==> src/rtl/gray_pkg.sv <==
// Shared constants, action encoding and Gray-code helpers for the Gray counter.
package gray_pkg;

  localparam int unsigned GRAY_MAX_W = 32;

  // Per-edge action selected by the control inputs (reset handled separately).
  typedef enum logic [1:0] {
    ACT_HOLD,
    ACT_UP,
    ACT_DOWN,
    ACT_LOAD
  } cnt_act_e;

  function automatic logic [GRAY_MAX_W-1:0] bin2gray_f(input logic [GRAY_MAX_W-1:0] b);
    return b ^ (b >> 1);
  endfunction

  function automatic logic [GRAY_MAX_W-1:0] gray2bin_f(input logic [GRAY_MAX_W-1:0] g);
    logic [GRAY_MAX_W-1:0] b;
    b[GRAY_MAX_W-1] = g[GRAY_MAX_W-1];
    for (int unsigned i = GRAY_MAX_W - 1; i > 0; i--) begin
      b[i-1] = b[i] ^ g[i-1];
    end
    return b;
  endfunction

endpackage

==> src/rtl/bin2gray.sv <==
// Combinational binary-to-Gray converter, N bits wide.
module bin2gray #(
  parameter int unsigned N = 8
) (
  input  logic [N-1:0] i_bin,
  output logic [N-1:0] o_gray
);

  assign o_gray = i_bin ^ (i_bin >> 1);

endmodule

==> src/rtl/gray_counter.sv <==
// Up/down Gray counter with registered Gray and binary outputs, a
// combinational next-Gray lookahead and a registered terminal-count pulse.
// Optional synchronous load (LD/LDV) is compiled in with GRAY_CNT_LOAD_EN.
module gray_counter
  import gray_pkg::*;
#(
  parameter int unsigned    N       = 8,
  parameter logic [N-1:0]   RST_VAL = '0
) (
  input  logic         CLK,
  input  logic         RST,
  input  logic         EN,
  input  logic         UP,
`ifdef GRAY_CNT_LOAD_EN
  input  logic         LD,
  input  logic [N-1:0] LDV,
`endif
  output logic [N-1:0] GO,
  output logic [N-1:0] BO,
  output logic [N-1:0] GNX,
  output logic         TC
);

  localparam logic [GRAY_MAX_W-1:0] RST_G32  = bin2gray_f(GRAY_MAX_W'(RST_VAL));
  localparam logic [N-1:0]          RST_GRAY = RST_G32[N-1:0];

  logic [N-1:0] r_bo;
  logic [N-1:0] r_go;
  logic         r_tc;

  cnt_act_e     w_act;
  logic [N-1:0] w_bin_nx;
  logic [N-1:0] w_gnx;
  logic         w_wrap;

  // Decode the control inputs into one action; load outranks counting.
  always_comb begin
    w_act = ACT_HOLD;
    if (EN) begin
      w_act = UP ? ACT_UP : ACT_DOWN;
    end
`ifdef GRAY_CNT_LOAD_EN
    if (LD) begin
      w_act = ACT_LOAD;
    end
`endif
  end

  // Next binary value and wrap detection for the selected action.
  always_comb begin
    w_bin_nx = r_bo;
    w_wrap   = 1'b0;
    unique case (w_act)
      ACT_UP: begin
        w_bin_nx = r_bo + 1'b1;
        w_wrap   = &r_bo;
      end
      ACT_DOWN: begin
        w_bin_nx = r_bo - 1'b1;
        w_wrap   = ~|r_bo;
      end
`ifdef GRAY_CNT_LOAD_EN
      ACT_LOAD: begin
        w_bin_nx = LDV;
      end
`endif
      default: begin
      end
    endcase
  end

  bin2gray #(
    .N(N)
  ) u_bin2gray (
    .i_bin  (w_bin_nx),
    .o_gray (w_gnx)
  );

  // State registers; GO comes straight from a flop so it is glitch-free.
  always_ff @(posedge CLK) begin
    if (RST) begin
      r_bo <= RST_VAL;
      r_go <= RST_GRAY;
      r_tc <= 1'b0;
    end else begin
      r_bo <= w_bin_nx;
      r_go <= w_gnx;
      r_tc <= w_wrap;
    end
  end

  assign GO  = r_go;
  assign BO  = r_bo;
  assign GNX = w_gnx;
  assign TC  = r_tc;

endmodule
==> config.mk <==
export PLATFORM = ihp-sg13g2
export DESIGN_NAME = gray_counter
export DESIGN_NICKNAME = d
export VERILOG_FILES = /design/src/rtl/gray_pkg.sv /design/src/rtl/bin2gray.sv /design/src/rtl/gray_counter.sv
export SDC_FILE = /design/constraint.sdc
export NUM_CORES = 1
export LEC_CHECK = 0
export BUFFER_PORTS_ARGS = -buffer_cell sg13g2_buf_2
export CELL_PAD_IN_SITES_DETAIL_PLACEMENT = 0
export CELL_PAD_IN_SITES_GLOBAL_PLACEMENT = 1
export CORE_MARGIN = 25
export CORE_UTILIZATION = 23
export CTS_CLUSTER_SIZE = 4
export DETAILED_ROUTE_END_ITERATION = 8
export PLACE_DENSITY_LB_ADDON = 0.3
export SLEW_MARGIN = 25
export SYNTH_ARGS = -nofsm -noshare
export SYNTH_HDL_FRONTEND = slang
export SYNTH_HIERARCHICAL = 1
export SYNTH_SLANG_ARGS = --single-unit
==> constraint.sdc <==
create_clock -name CLK -period 1.6 [get_ports CLK]
set_input_delay 0.16 -clock CLK [delete_from_list [all_inputs] [get_ports CLK]]
set_output_delay 0.16 -clock CLK [all_outputs]
set_load 0.02 [all_outputs]
==> results, run 1 <==
- The run finished, with violations left.
- The checks that failed: negative setup slack.
- The portion of synthesized cell area occupied by the leading cell type is 41.1%.
- The CTS tree is built.
- The element type at the critical path end is a primary output.
- The first global-routing pass estimated 6850 µm of wire.
- The overall power consumption is 0.00153 W.
- The first-pass iteration count of the detailed router is 4.
- Cells fill 30.6% of the core in the end.
- The growth of design area from synthesis to finish is 27.4%.
- Summing the sequential cell areas from Yosys gives 41.1% of the chip area.
- The worst hold margin is 284 ps.
- The later-pin clock latency in the skew report is 190 ps.
- Setup violations remaining at the end of the flow were counted as 2.
- The die area is 0.0207 mm².
- The path depth of the worst reg2reg path is 13.
- The routability congestion estimate is 0.464.
- Counting along the longest clock path gives a buffer depth of 2.
- The final-report max-slew violation count is 0.
- The summed instance area of the synthesized netlist is 0.00203 mm².
- The number of failing hold endpoints at the final stage came to 0.
- The largest single stage delay on the critical path is 210 ps.
- The critical path in this run is classified as flop to primary output.
- Of all cell types, the one taking the most synthesized area is sg13g2_dfrbpq_1.
- Among the stages of the critical path, the cell type that occurs most often is sg13g2_xor2_1.
- In the final layout, flip-flops and latches occupy 842 µm².
- For this run, the post-layout net count is 202.
- Each instance of the synthesized netlist takes up on average 16.2 µm².
- The count of buffers from port buffering is 28.
- The commonest cells after synthesis are 17 x sg13g2_dfrbpq_1, 14 x sg13g2_nor2b_1, 9 x sg13g2_xor2_1.
- The timing startpoint of the critical path is BO[0]$_SDFF_PP0_.
- Dividing total power by cell area gives a power density of 593 mW/mm².
- The analysis attributes to cell leakage a power of 375 nW.
- The layout has 588 filler cells.
- The number of placement rows is 24.
- The total negative slack for setup checks is -29.6 ps.
- In this run the worst hold path is classified as input port to flop.
- Data on the critical path is required at its endpoint by 1440 ps.
- In the post-synthesis netlist, the biggest area contributors are sg13g2_dfrbpq_1 41%, sg13g2_xor2_1 6.4%, sg13g2_nor2b_1 6.3%, sg13g2_nand4_1 3.8%, sg13g2_nor3_1 3.6%.
- The number of antenna violations at the first check in global routing is 0.
- Across the VDD grid, the largest voltage drop is 2.34 mV.
- The clock edge transition at the registers on the reported setup and hold paths is 50 ps.
- The smallest setup slack after layout is -25.4 ps.
- The number of global-route vias before repair is 1016.
- Tap insertion was completed with 0 tapcells.
- Counting I/O delays and the setup requirement, the final critical path takes 1630 ps.
- The number of design-rule violations left by the first detailed-router iteration is 55.
- The number of antenna diodes in the final layout is 0.
- Summed over all layers, the global routing overflow is 0.
- In this run the horizontal extent of the chip is 144 µm.
- After detailed routing, the number of remaining DRC violations is 0.
- The worst hold path depth is 4.
- The headroom to the max-slew limit is 91.9%.
- Dividing the detail-routed wire length by the instance count gives 22.7 µm.
- The number of max-cap violations is 0.
- The synthesized netlist contains 33 unique library cells.
- Walking the worst path, the cells encountered are or4_1 > or2_1 > a221oi_1 > buf_1 > xor2_1 > xor2_1 > buf_2.
- The register bit total from synthesis is 17.
- The number of vias after detailed routing is 1034.
- Among all cell types in the netlist, the one instantiated most often is sg13g2_dfrbpq_1.
- TritonCTS created 5 clock buffers.
- The routed design has 4510 µm of wire.
- The startpoint of the tightest hold check path is RST.
- The floorplan step set the die height to 144 µm.
- In this run the standard cell core region covers 0.00845 mm².
- Global routing consumed, over all layers together, 3.13% of the routing resources.
- The post-DP HPWL is 3460 µm.
- For this design, the sink count on the clock tree is 17.
- The largest net degree at the start of global routing is 9.
- The synthesized instance count is 125.
- The initial core utilization is 24.0%.
- The worst setup path is launched from a flop.
- The count of synthesis-stage warnings from yosys is 4.
- The footprint of the multi-input gates is 0.00101 mm².
- The final critical path takes up 102% of the cycle.
- Cells with a size suffix above 1 make up 26.6% of the layout.
- Setup repair after global routing could not meet its margin everywhere.
- After detailed routing, the number of vias per cell comes to 5.20.
- The top-level port count is 29.
- The depth of the CTS H-tree is 2.
- The transition at the pin with the smallest max-transition slack is 203 ps.
- The startpoint of the worst register-to-register path is BO[0]$_SDFF_PP0_.
- For the final database, setup skew stands at 7.71 ps.
- The worst endpoint data arrival time is 1470 ps.
- The max-fanout violation count is 0.
- Based on the critical path, the design can be clocked at up to 615 MHz.
- Among all flip-flop cells after synthesis, the most frequent one is sg13g2_dfrbpq_1.
- The count of nets left with antenna violations once routing finished came out at 0.
- The buffer type at the clock tree root is sg13g2_buf_4.
- The maximum fanout along the worst path is 3.
- The slowest stage of the critical path is the sg13g2_or4_1 cell.
[per-layer routing]
metal / vias to the layer above / global-route usage, % / wire [µm]
Metal1: 578 / - / -
Metal2: 433 / 9.18 / 2830
Metal3: 23 / 4.00 / 1590
Metal4: 0 / 0 / 90
Metal5: - / 0 / 0
[critical path, delay by kind of cell, from the launching register on]
| kind | cells | cell delay (ps) |
|---|---|---|
| xor gates and xnor gates | 2 | 350 |
| and+or+nand+nor | 2 | 320 |
| buffers and inverters | 2 | 260 |
| DFF | 1 | 190 |
| AOI/OAI and AO/OA | 1 | 160 |
[where the power goes]
part,internal (W),switching [W]
logic,0.000257,0.000312
registers,0.000692,0.0000349
clock network,0.000121,0.000114
[through the flow]
stage	area, µm²	cells	setup slack [ps]
2_1_floorplan	2140	141	35.2
3_3_place_gp	2320	172	137
3_5_place_dp	2320	172	96.6
4_1_cts	2520	194	-24.1
5_1_grt	2580	199	-168
6_report	2580	199	-25.4
[final timing paths]
kind / to / slack, ps
setup reg to reg: BO[5]$_SDFF_PP0_ / 20
hold reg to reg: BO[4]$_SDFF_PP0_ / 410
hold / removal: BO[7]$_SDFF_PP0_ / 280
setup / recovery: GNX[4] / -30
[cell usage in the layout (no fill, tap or decap), types with 6 or more instances in the layout]
| cell | n |
|---|---|
| sg13g2_buf_2 | 36 |
| sg13g2_buf_1 | 23 |
| sg13g2_dfrbpq_1 | 12 |
| sg13g2_inv_1 | 6 |
| sg13g2_nor3_1 | 7 |
| sg13g2_o21ai_1 | 6 |
| sg13g2_nor2b_1 | 14 |
| sg13g2_nand4_1 | 7 |
| sg13g2_tiehi | 17 |
| sg13g2_nor2_1 | 7 |
| sg13g2_xor2_1 | 9 |
[sequential cells by signal, summed over array words and instances (netlist names)]
register and cells:
TC 1, BO 8, GO 8
[area by class of cell]
| class | count | share of cell area [%] |
|---|---|---|
| Tie cell | 17 | 4.78 |
| Multi-Input combinational cell | 94 | 39.2 |
| Inverter | 4 | 0.913 |
| Clock inverter | 3 | 0.632 |
| Sequential cell | 17 | 32.6 |
| Timing Repair Buffer | 59 | 19.1 |
| Clock buffer | 5 | 2.81 |
[cell families after synthesis]
kind of cell    after synthesis  synth area share, %
other cells                   1                0.358
mux                           1                0.894
flops                        17                 41.1
compound gates               13                 6.70
buf+inv                      13                 9.39
simple gates                 66                 31.6
xor+xnor                     14                 10.0
[what timing repair did]
| item | in CTS | in global routing |
|---|---|---|
| setup buffers | 14 | 5 |
| hold buffers | 0 | 0 |
| endpoints found under the setup margin | 4 | 6 |
| resized for setup | 5 | 10 |
| pin swaps | 9 | 10 |
(Power assumes the default switching activity.)
==> inputs of run 2 (changes only) <==
- SETUP_SLACK_MARGIN: default -> 0.5
==> run 2 against run 1 <==
Compared with the run above: the flow still finishes with violations (negative setup slack); utilization is 3.7 points higher; count of clock-buffer cells in the layout stayed put; register-to-register slack hardly changed; sequential share of layout area is 3.6 points lower; non-clock buffer count is 23 higher; setup slack better by 21 ps; wire length is 12% higher; worst hold slack worse by 130 ps; clock power hardly changed; design area is 12% higher; die area stayed put; via count is 12% higher; largest power group unchanged; highest routed layer unchanged.
==> results, run 2 (synthesis results as in run 1) <==
- For flop-to-flop paths, the worst setup slack is 30 ps.
- The height of the die is 144 µm.
- Leaving out fill and tap cells, the most frequent cell in the layout is sg13g2_buf_1.
- Along the worst path, the maximum fanout reaches 4.
- The flow inserted 0 tap cells.
- The switching component of the power is 0.000487 W.
- The checks that failed: negative setup slack.
- The floorplan has 24 rows.
- After layout, the minimum clock period comes to 1600 ps.
- The largest net degree at the start of global routing is 9.
- The largest vdd supply drop is 3.95 mV.
- The flow ran to the end, but the final reports show violations.
- The repair_antennas step left the layout with diodes totalling 0.
- At the pin with the least slew margin, the transition time is 191 ps.
- The worst endpoint data arrival time is 1440 ps.
- Setup repair after global routing could not meet its margin everywhere.
- The die area is 0.0207 mm².
- The final count of negative-setup-slack endpoints is 1.
- The path class of the lowest-slack min-delay path is input port to flop.
- The number of buffers added to fix hold violations after cts is 0.
- During I/O placement, the number of pins put on the boundary was 29.
- The wire length per cell is 22.7 µm.
- The total length of routed Metal3 wires is 2000 µm.
- The first global-routing pass estimated 7470 µm of wire.
- The headroom to the max-slew limit is 92.4%.
- In the layout the commonest cells are 39 x sg13g2_buf_1, 36 x sg13g2_buf_2, 17 x sg13g2_tiehi.
- Summed over all cells, the static leakage comes to 356 nW.
- The number of design-rule violations left by the first detailed-router iteration is 100.
- The number of max-cap violations is 0.
- The initial core utilization is 24.0%.
- The global-route congestion overflow total is 0.
- On the final layout, the worst hold slack is 155 ps.
- The later-pin clock latency in the skew report is 190 ps.
- The share of the clock period used by the worst path after layout is 100%.
- The worst setup path is launched from a flop.
- The routability congestion estimate is 0.466.
- In this run the power density over the cells is 564 mW/mm².
- The max-fanout violation count is 0.
- The horizontal die dimension is 144 µm.
- The net count of the finished layout is 225.
- The element type at the critical path end is a primary output.
- The placement-stage worst setup slack is 111 ps.
- The CTS tree is built.
- The detail route stage leaves a number of antenna-violating nets equal to 0.
- In this run the top signal layer used is Metal4.
- The worst clock skew on the final layout is 10.3 ps.
- The required time of the critical path is 1440 ps.
- The share of layout cells above drive strength 1 is 29.3%.
- The total CTS buffers is 5.
- The count of buffers from port buffering is 28.
- The smallest setup slack after layout is -4.20 ps.
- Combinational logic burns 41.5% of the power.
- In the routed design, unresolved DRC markers number 0.
- The detailed-route vias per instance is 5.19.
- The number of failing hold endpoints at the final stage was 0.
- Compared with the post-synthesis result, the final layout area differs by 42.8%.
- The worst-case clock buffer depth is 2.
- The placeable core region is 0.00845 mm².
- The H-tree was split into 2 levels.
- Global routing used 3.43% of the available tracks.
- The number of antenna violations at the first check in global routing is 0.
- The routed length on Metal2 is 2930 µm.
- The first-pass iteration count of the detailed router is 4.
- The buffer type at the clock tree root is sg13g2_buf_4.
- The number of global-route vias before repair is 1115.
- The total wirelength of the detailed-routed design is 5050 µm.
- The HPWL after detailed placement is 3460 µm.
- The sequential share of power is 44.3%.
- The Metal4 wire length is 123 µm.
- The number of vias after detailed routing is 1153.
- The final-report max-slew violation count is 0.
- For this design, the sink count on the clock tree is 17.
- The start-to-end type of the worst setup path is flop to primary output.
- In this run, the clock network consumes 14.2% of the power.
- The maximum clock rate is 623 MHz.
- Internal power comes to 0.00115 W.
- Net switching is 29.8% of the power.
- Clock-pin slew was measured on the worst setup and hold paths at 50 ps.
==> run 2: metrics by stage <==
stage	power (W)	cell area, µm²	utilization [%]	TNS [ps]	std cells
final	0.00163	2900	34.3	-4.20	222
after global routing	0.00173	2900	34.3	-463	222
after CTS	0.00157	2720	32.2	0	210
after detailed placement	0.00127	2340	27.7	0	172
after global placement	0.00127	2340	27.7	0	172
after floorplan	0.00111	2180	-	0	141
==> run 2: final timing paths <==
kind                           end  depth (start not counted)              from
setup / recovery            GNX[6]                          9  BO[0]$_SDFF_PP0_
hold / removal       TC$_SDFF_PP0_                          2               RST
setup reg to reg  BO[4]$_SDFF_PP0_                         17  BO[0]$_SDFF_PP0_
hold reg to reg   BO[5]$_SDFF_PP0_                          2  BO[5]$_SDFF_PP0_
==> run 2: critical path, cell delays in order, from the launching register on <==
cell	delay, ps
sg13g2_dfrbpq_2	200
sg13g2_or4_1	220
sg13g2_buf_2	90
sg13g2_or3_2	190
sg13g2_buf_8	90
sg13g2_nor3_2	70
sg13g2_a221oi_1	50
sg13g2_buf_2	110
sg13g2_xor2_1	100
sg13g2_buf_2	130
==> run 2: routing by layer <==
metal   up-vias  global-route usage (%)
Metal3       29                    4.70
Metal1      626                       -
Metal5        -                       0
Metal2      498                    9.61
Metal4        0                       0
==> run 2: power by group through the flow <==
stage | clock (W) | sequential (W) | combinational, W
after floorplan | 0 | 0.000772 | 0.000335
after global placement | 0 | 0.000731 | 0.000539
after detailed placement | 0 | 0.000733 | 0.000539
after CTS | 0.000238 | 0.000724 | 0.000610
after global routing | 0.000269 | 0.000729 | 0.000733
final | 0.000232 | 0.000724 | 0.000677
==> run 2: cell type report <==
class	count	area, µm²
Multi-Input combinational cell	94	1050
Tie cell	17	123
Fill cell	590	5550
Sequential cell	17	840
Clock buffer	5	72.6
Inverter	4	23.6
Clock inverter	3	16.3
Timing Repair Buffer	82	775
==> run 2: what timing repair did <==
item                                    4_1_cts  5_1_grt
endpoints found under the setup margin       17       24
setup buffers                                30       12
hold endpoints to repair                      0        0
pin swaps                                    17       18
resized for setup                            11       14
==> inputs of run 3 (changes only) <==
- CORE_ASPECT_RATIO: default -> 1.2
==> run 3 against run 2 <==
Compared with the run above: the flow now finishes without violations; critical endpoint is now GNX[4]; clock power about the same; largest power group unchanged; count of clock-buffer cells in the layout unchanged; highest routed layer unchanged; critical path type unchanged; first-iteration DRC count is 31% lower.
==> results, run 3 (synthesis results as in run 1) <==
- Summed over all nets, wire length on Metal4 after detailed routing comes to 234 µm.
- The share of layout cells above drive strength 1 is 25.7%.
- The count of buffers from port buffering is 28.
- The wire length per cell is 22.6 µm.
- The required time of the critical path is 1440 ps.
- The DRC violation count after routing is 0.
- The routed length on Metal2 is 2940 µm.
- The number of max-cap violations is 0.
- After floorplanning, the core was sized to cover 0.00835 mm².
- The area growth from synthesis to layout is 40.6%.
- In the layout the commonest cells are 44 x sg13g2_buf_1, 31 x sg13g2_buf_2, 17 x sg13g2_tiehi.
- The clock arrives with 6.51 ps of skew.
- The switching share of power is 30.1%.
- The sequential share of power is 44.8%.
- The most common cell after layout, fill and taps aside is sg13g2_buf_1.
- The design internal power is 0.00113 W.
- For this run, the top clock speed supported by timing is 633 MHz.
- The final cell count without fillers is 222.
- 29 I/O pins were placed.
- The floorplan has 26 rows.
- Setup repair after global routing could not meet its margin everywhere.
- The final-report max-slew violation count was 0.
- The min-delay analysis places its worst path in the category input port to flop.
- The number of global-route vias before repair is 1154.
- After detailed routing, the number of vias per cell comes to 5.34.
- The number of failing hold endpoints at the final stage came to 0.
- In this run the deepest clock path goes through 2 buffers.
- The run finished with clean final reports.
- The max-fanout violation count is 0.
- The height of the die is 153 µm.
- The total length of routed Metal3 wires is 1830 µm.
- The share of the clock period used by the worst path after layout is 98.7%.
- The H-tree was split into 2 levels.
- The detail route stage leaves a number of antenna-violating nets equal to 0.
- The buffer type at the clock tree root is sg13g2_buf_4.
- The cell leakage power is 352 nW.
- Once the floorplan was initialized, standard cells occupied 24.3% of the core.
- The sort of element at the start of the critical path is a flop.
- Global routing used 3.35% of the available tracks.
- The worst setup path is captured at a primary output.
- In this design, the stage delay of the slowest critical-path cell is 220 ps.
- Walking the worst path, the cells encountered are or4_1 > or2_1 > a221oi_1 > buf_2 > xor2_1 > xor2_1 > buf_2.
- The first global-routing pass estimated 7570 µm of wire.
- The flow inserted 0 tap cells.
- The placed instances occupy a cell area of 0.00232 mm².
- The total wirelength of the detailed-routed design is 5010 µm.
- The die area is 0.0207 mm².
- The number of vias after detailed routing is 1185.
- At the end of routability-driven placement, the weighted congestion stood at 0.526.
- The power density of the placed cells is 566 mW/mm².
- Measured on the finished design, the core utilization comes to 34.2%.
- The number of design-rule violations left by the first detailed-router iteration is 69.
- The TritonCTS sink count is 17.
- The final instance area is 0.00285 mm².
- The CTS tree is built.
- The slowest stage of the critical path is the sg13g2_or4_1 cell.
- The worst hold margin is 126 ps.
- Once placement completed, the tool counted placed cells totaling 170.
- After layout, the minimum clock period comes to 1580 ps.
- The repair_antennas step left the layout with diodes totalling 0.
- The overall power consumption is 0.00162 W.
- The maximum fanout along the worst path is 2.
- The horizontal die dimension is 136 µm.
- The largest vdd supply drop is 3.42 mV.
- The switching component of the power is 0.000485 W.
- The filler cells instantiated in the layout total 573.
- The worst setup path is of the flop to primary output kind.
- The total CTS buffers is 5.
- The later-pin clock latency in the skew report is 190 ps.
- The post-DP HPWL is 3410 µm.
- Entering global routing, the biggest net connects 9 pins.
- Data on the critical path arrives at its endpoint at 1420 ps.
- The number of antenna violations at the first check in global routing is 0.
- The share of power burned in combinational logic is 40.6%.
- Before antenna repair, the detailed router went through 4 iterations.
- Buffers inserted to repair hold after CTS numbered 0.
- The post-layout net count is 225.
- The clock edge transition at the registers on the reported setup and hold paths is 40 ps.
- In this run, the clock network consumes 14.5% of the power.
- The transition at the pin with the smallest max-transition slack is 212 ps.
- Setup violations remaining at the end of the flow were counted as 0.
- After global routing the overflow that remains totals 0.
- In this run the tightest slew margin relative to its limit is 91.5%.
[run 3: path summary, 6_finish.rpt]
check / startpoint / to / slack [ps] / cells after the start
worst max-delay path: BO[0]$_SDFF_PP0_ / GNX[4] / 20 / 7
worst min-delay path: RST / TC$_SDFF_PP0_ / 130 / 2
worst max register to register: BO[0]$_SDFF_PP0_ / BO[4]$_SDFF_PP0_ / 50 / 16
worst min register to register: BO[4]$_SDFF_PP0_ / BO[4]$_SDFF_PP0_ / 410 / 2
[run 3: area by class of cell]
class                   count  area, µm²  area share, %
clock inverters             3       16.3          0.573
clock buffers               5       72.6           2.54
flip-flops and latches     17        842           29.5
multi-input cells          94       1040           36.3
tie cells                  17        123           4.33
repair buffers             82        738           25.9
inverters                   4       23.6          0.827
[run 3: per-stage QoR]
stage | setup TNS [ps] | worst slack (ps)
2_1_floorplan | 0 | 109
3_3_place_gp | 0 | 157
3_5_place_dp | 0 | 167
4_1_cts | 0 | 11.6
5_1_grt | -252 | -79.4
6_report | 0 | 20.4
[run 3: layer usage]
layer / global-route usage, % / share of wire, %
Metal5: 0 / 0
Metal3: 4.41 / 37
Metal4: 0.261 / 4.7
Metal2: 9.22 / 59
[run 3: repair_timing]
item / CTS / global route
pin swaps: 13 / 11
setup buffers: 40 / 4
resized for setup: 12 / 4
setup endpoints to repair: 17 / 23
[run 3: power by group through the flow]
stage          registers [W]  logic (W)  clock network, W
6_report            0.000724   0.000657          0.000234
5_1_grt             0.000733   0.000719          0.000262
4_1_cts             0.000724   0.000643          0.000248
3_5_place_dp        0.000734   0.000539                 0
3_3_place_gp        0.000733   0.000537                 0
2_1_floorplan       0.000772   0.000335                 0
[run 3: critical path: cells and delay by family (launching register included)]
| family | cells | cell delay, ps |
|---|---|---|
| AO/OA/AOI/OAI | 1 | 140 |
| XOR/XNOR | 2 | 300 |
| buffers and inverters | 2 | 250 |
| flip-flops | 1 | 190 |
| AND/OR/NAND/NOR | 2 | 340 |
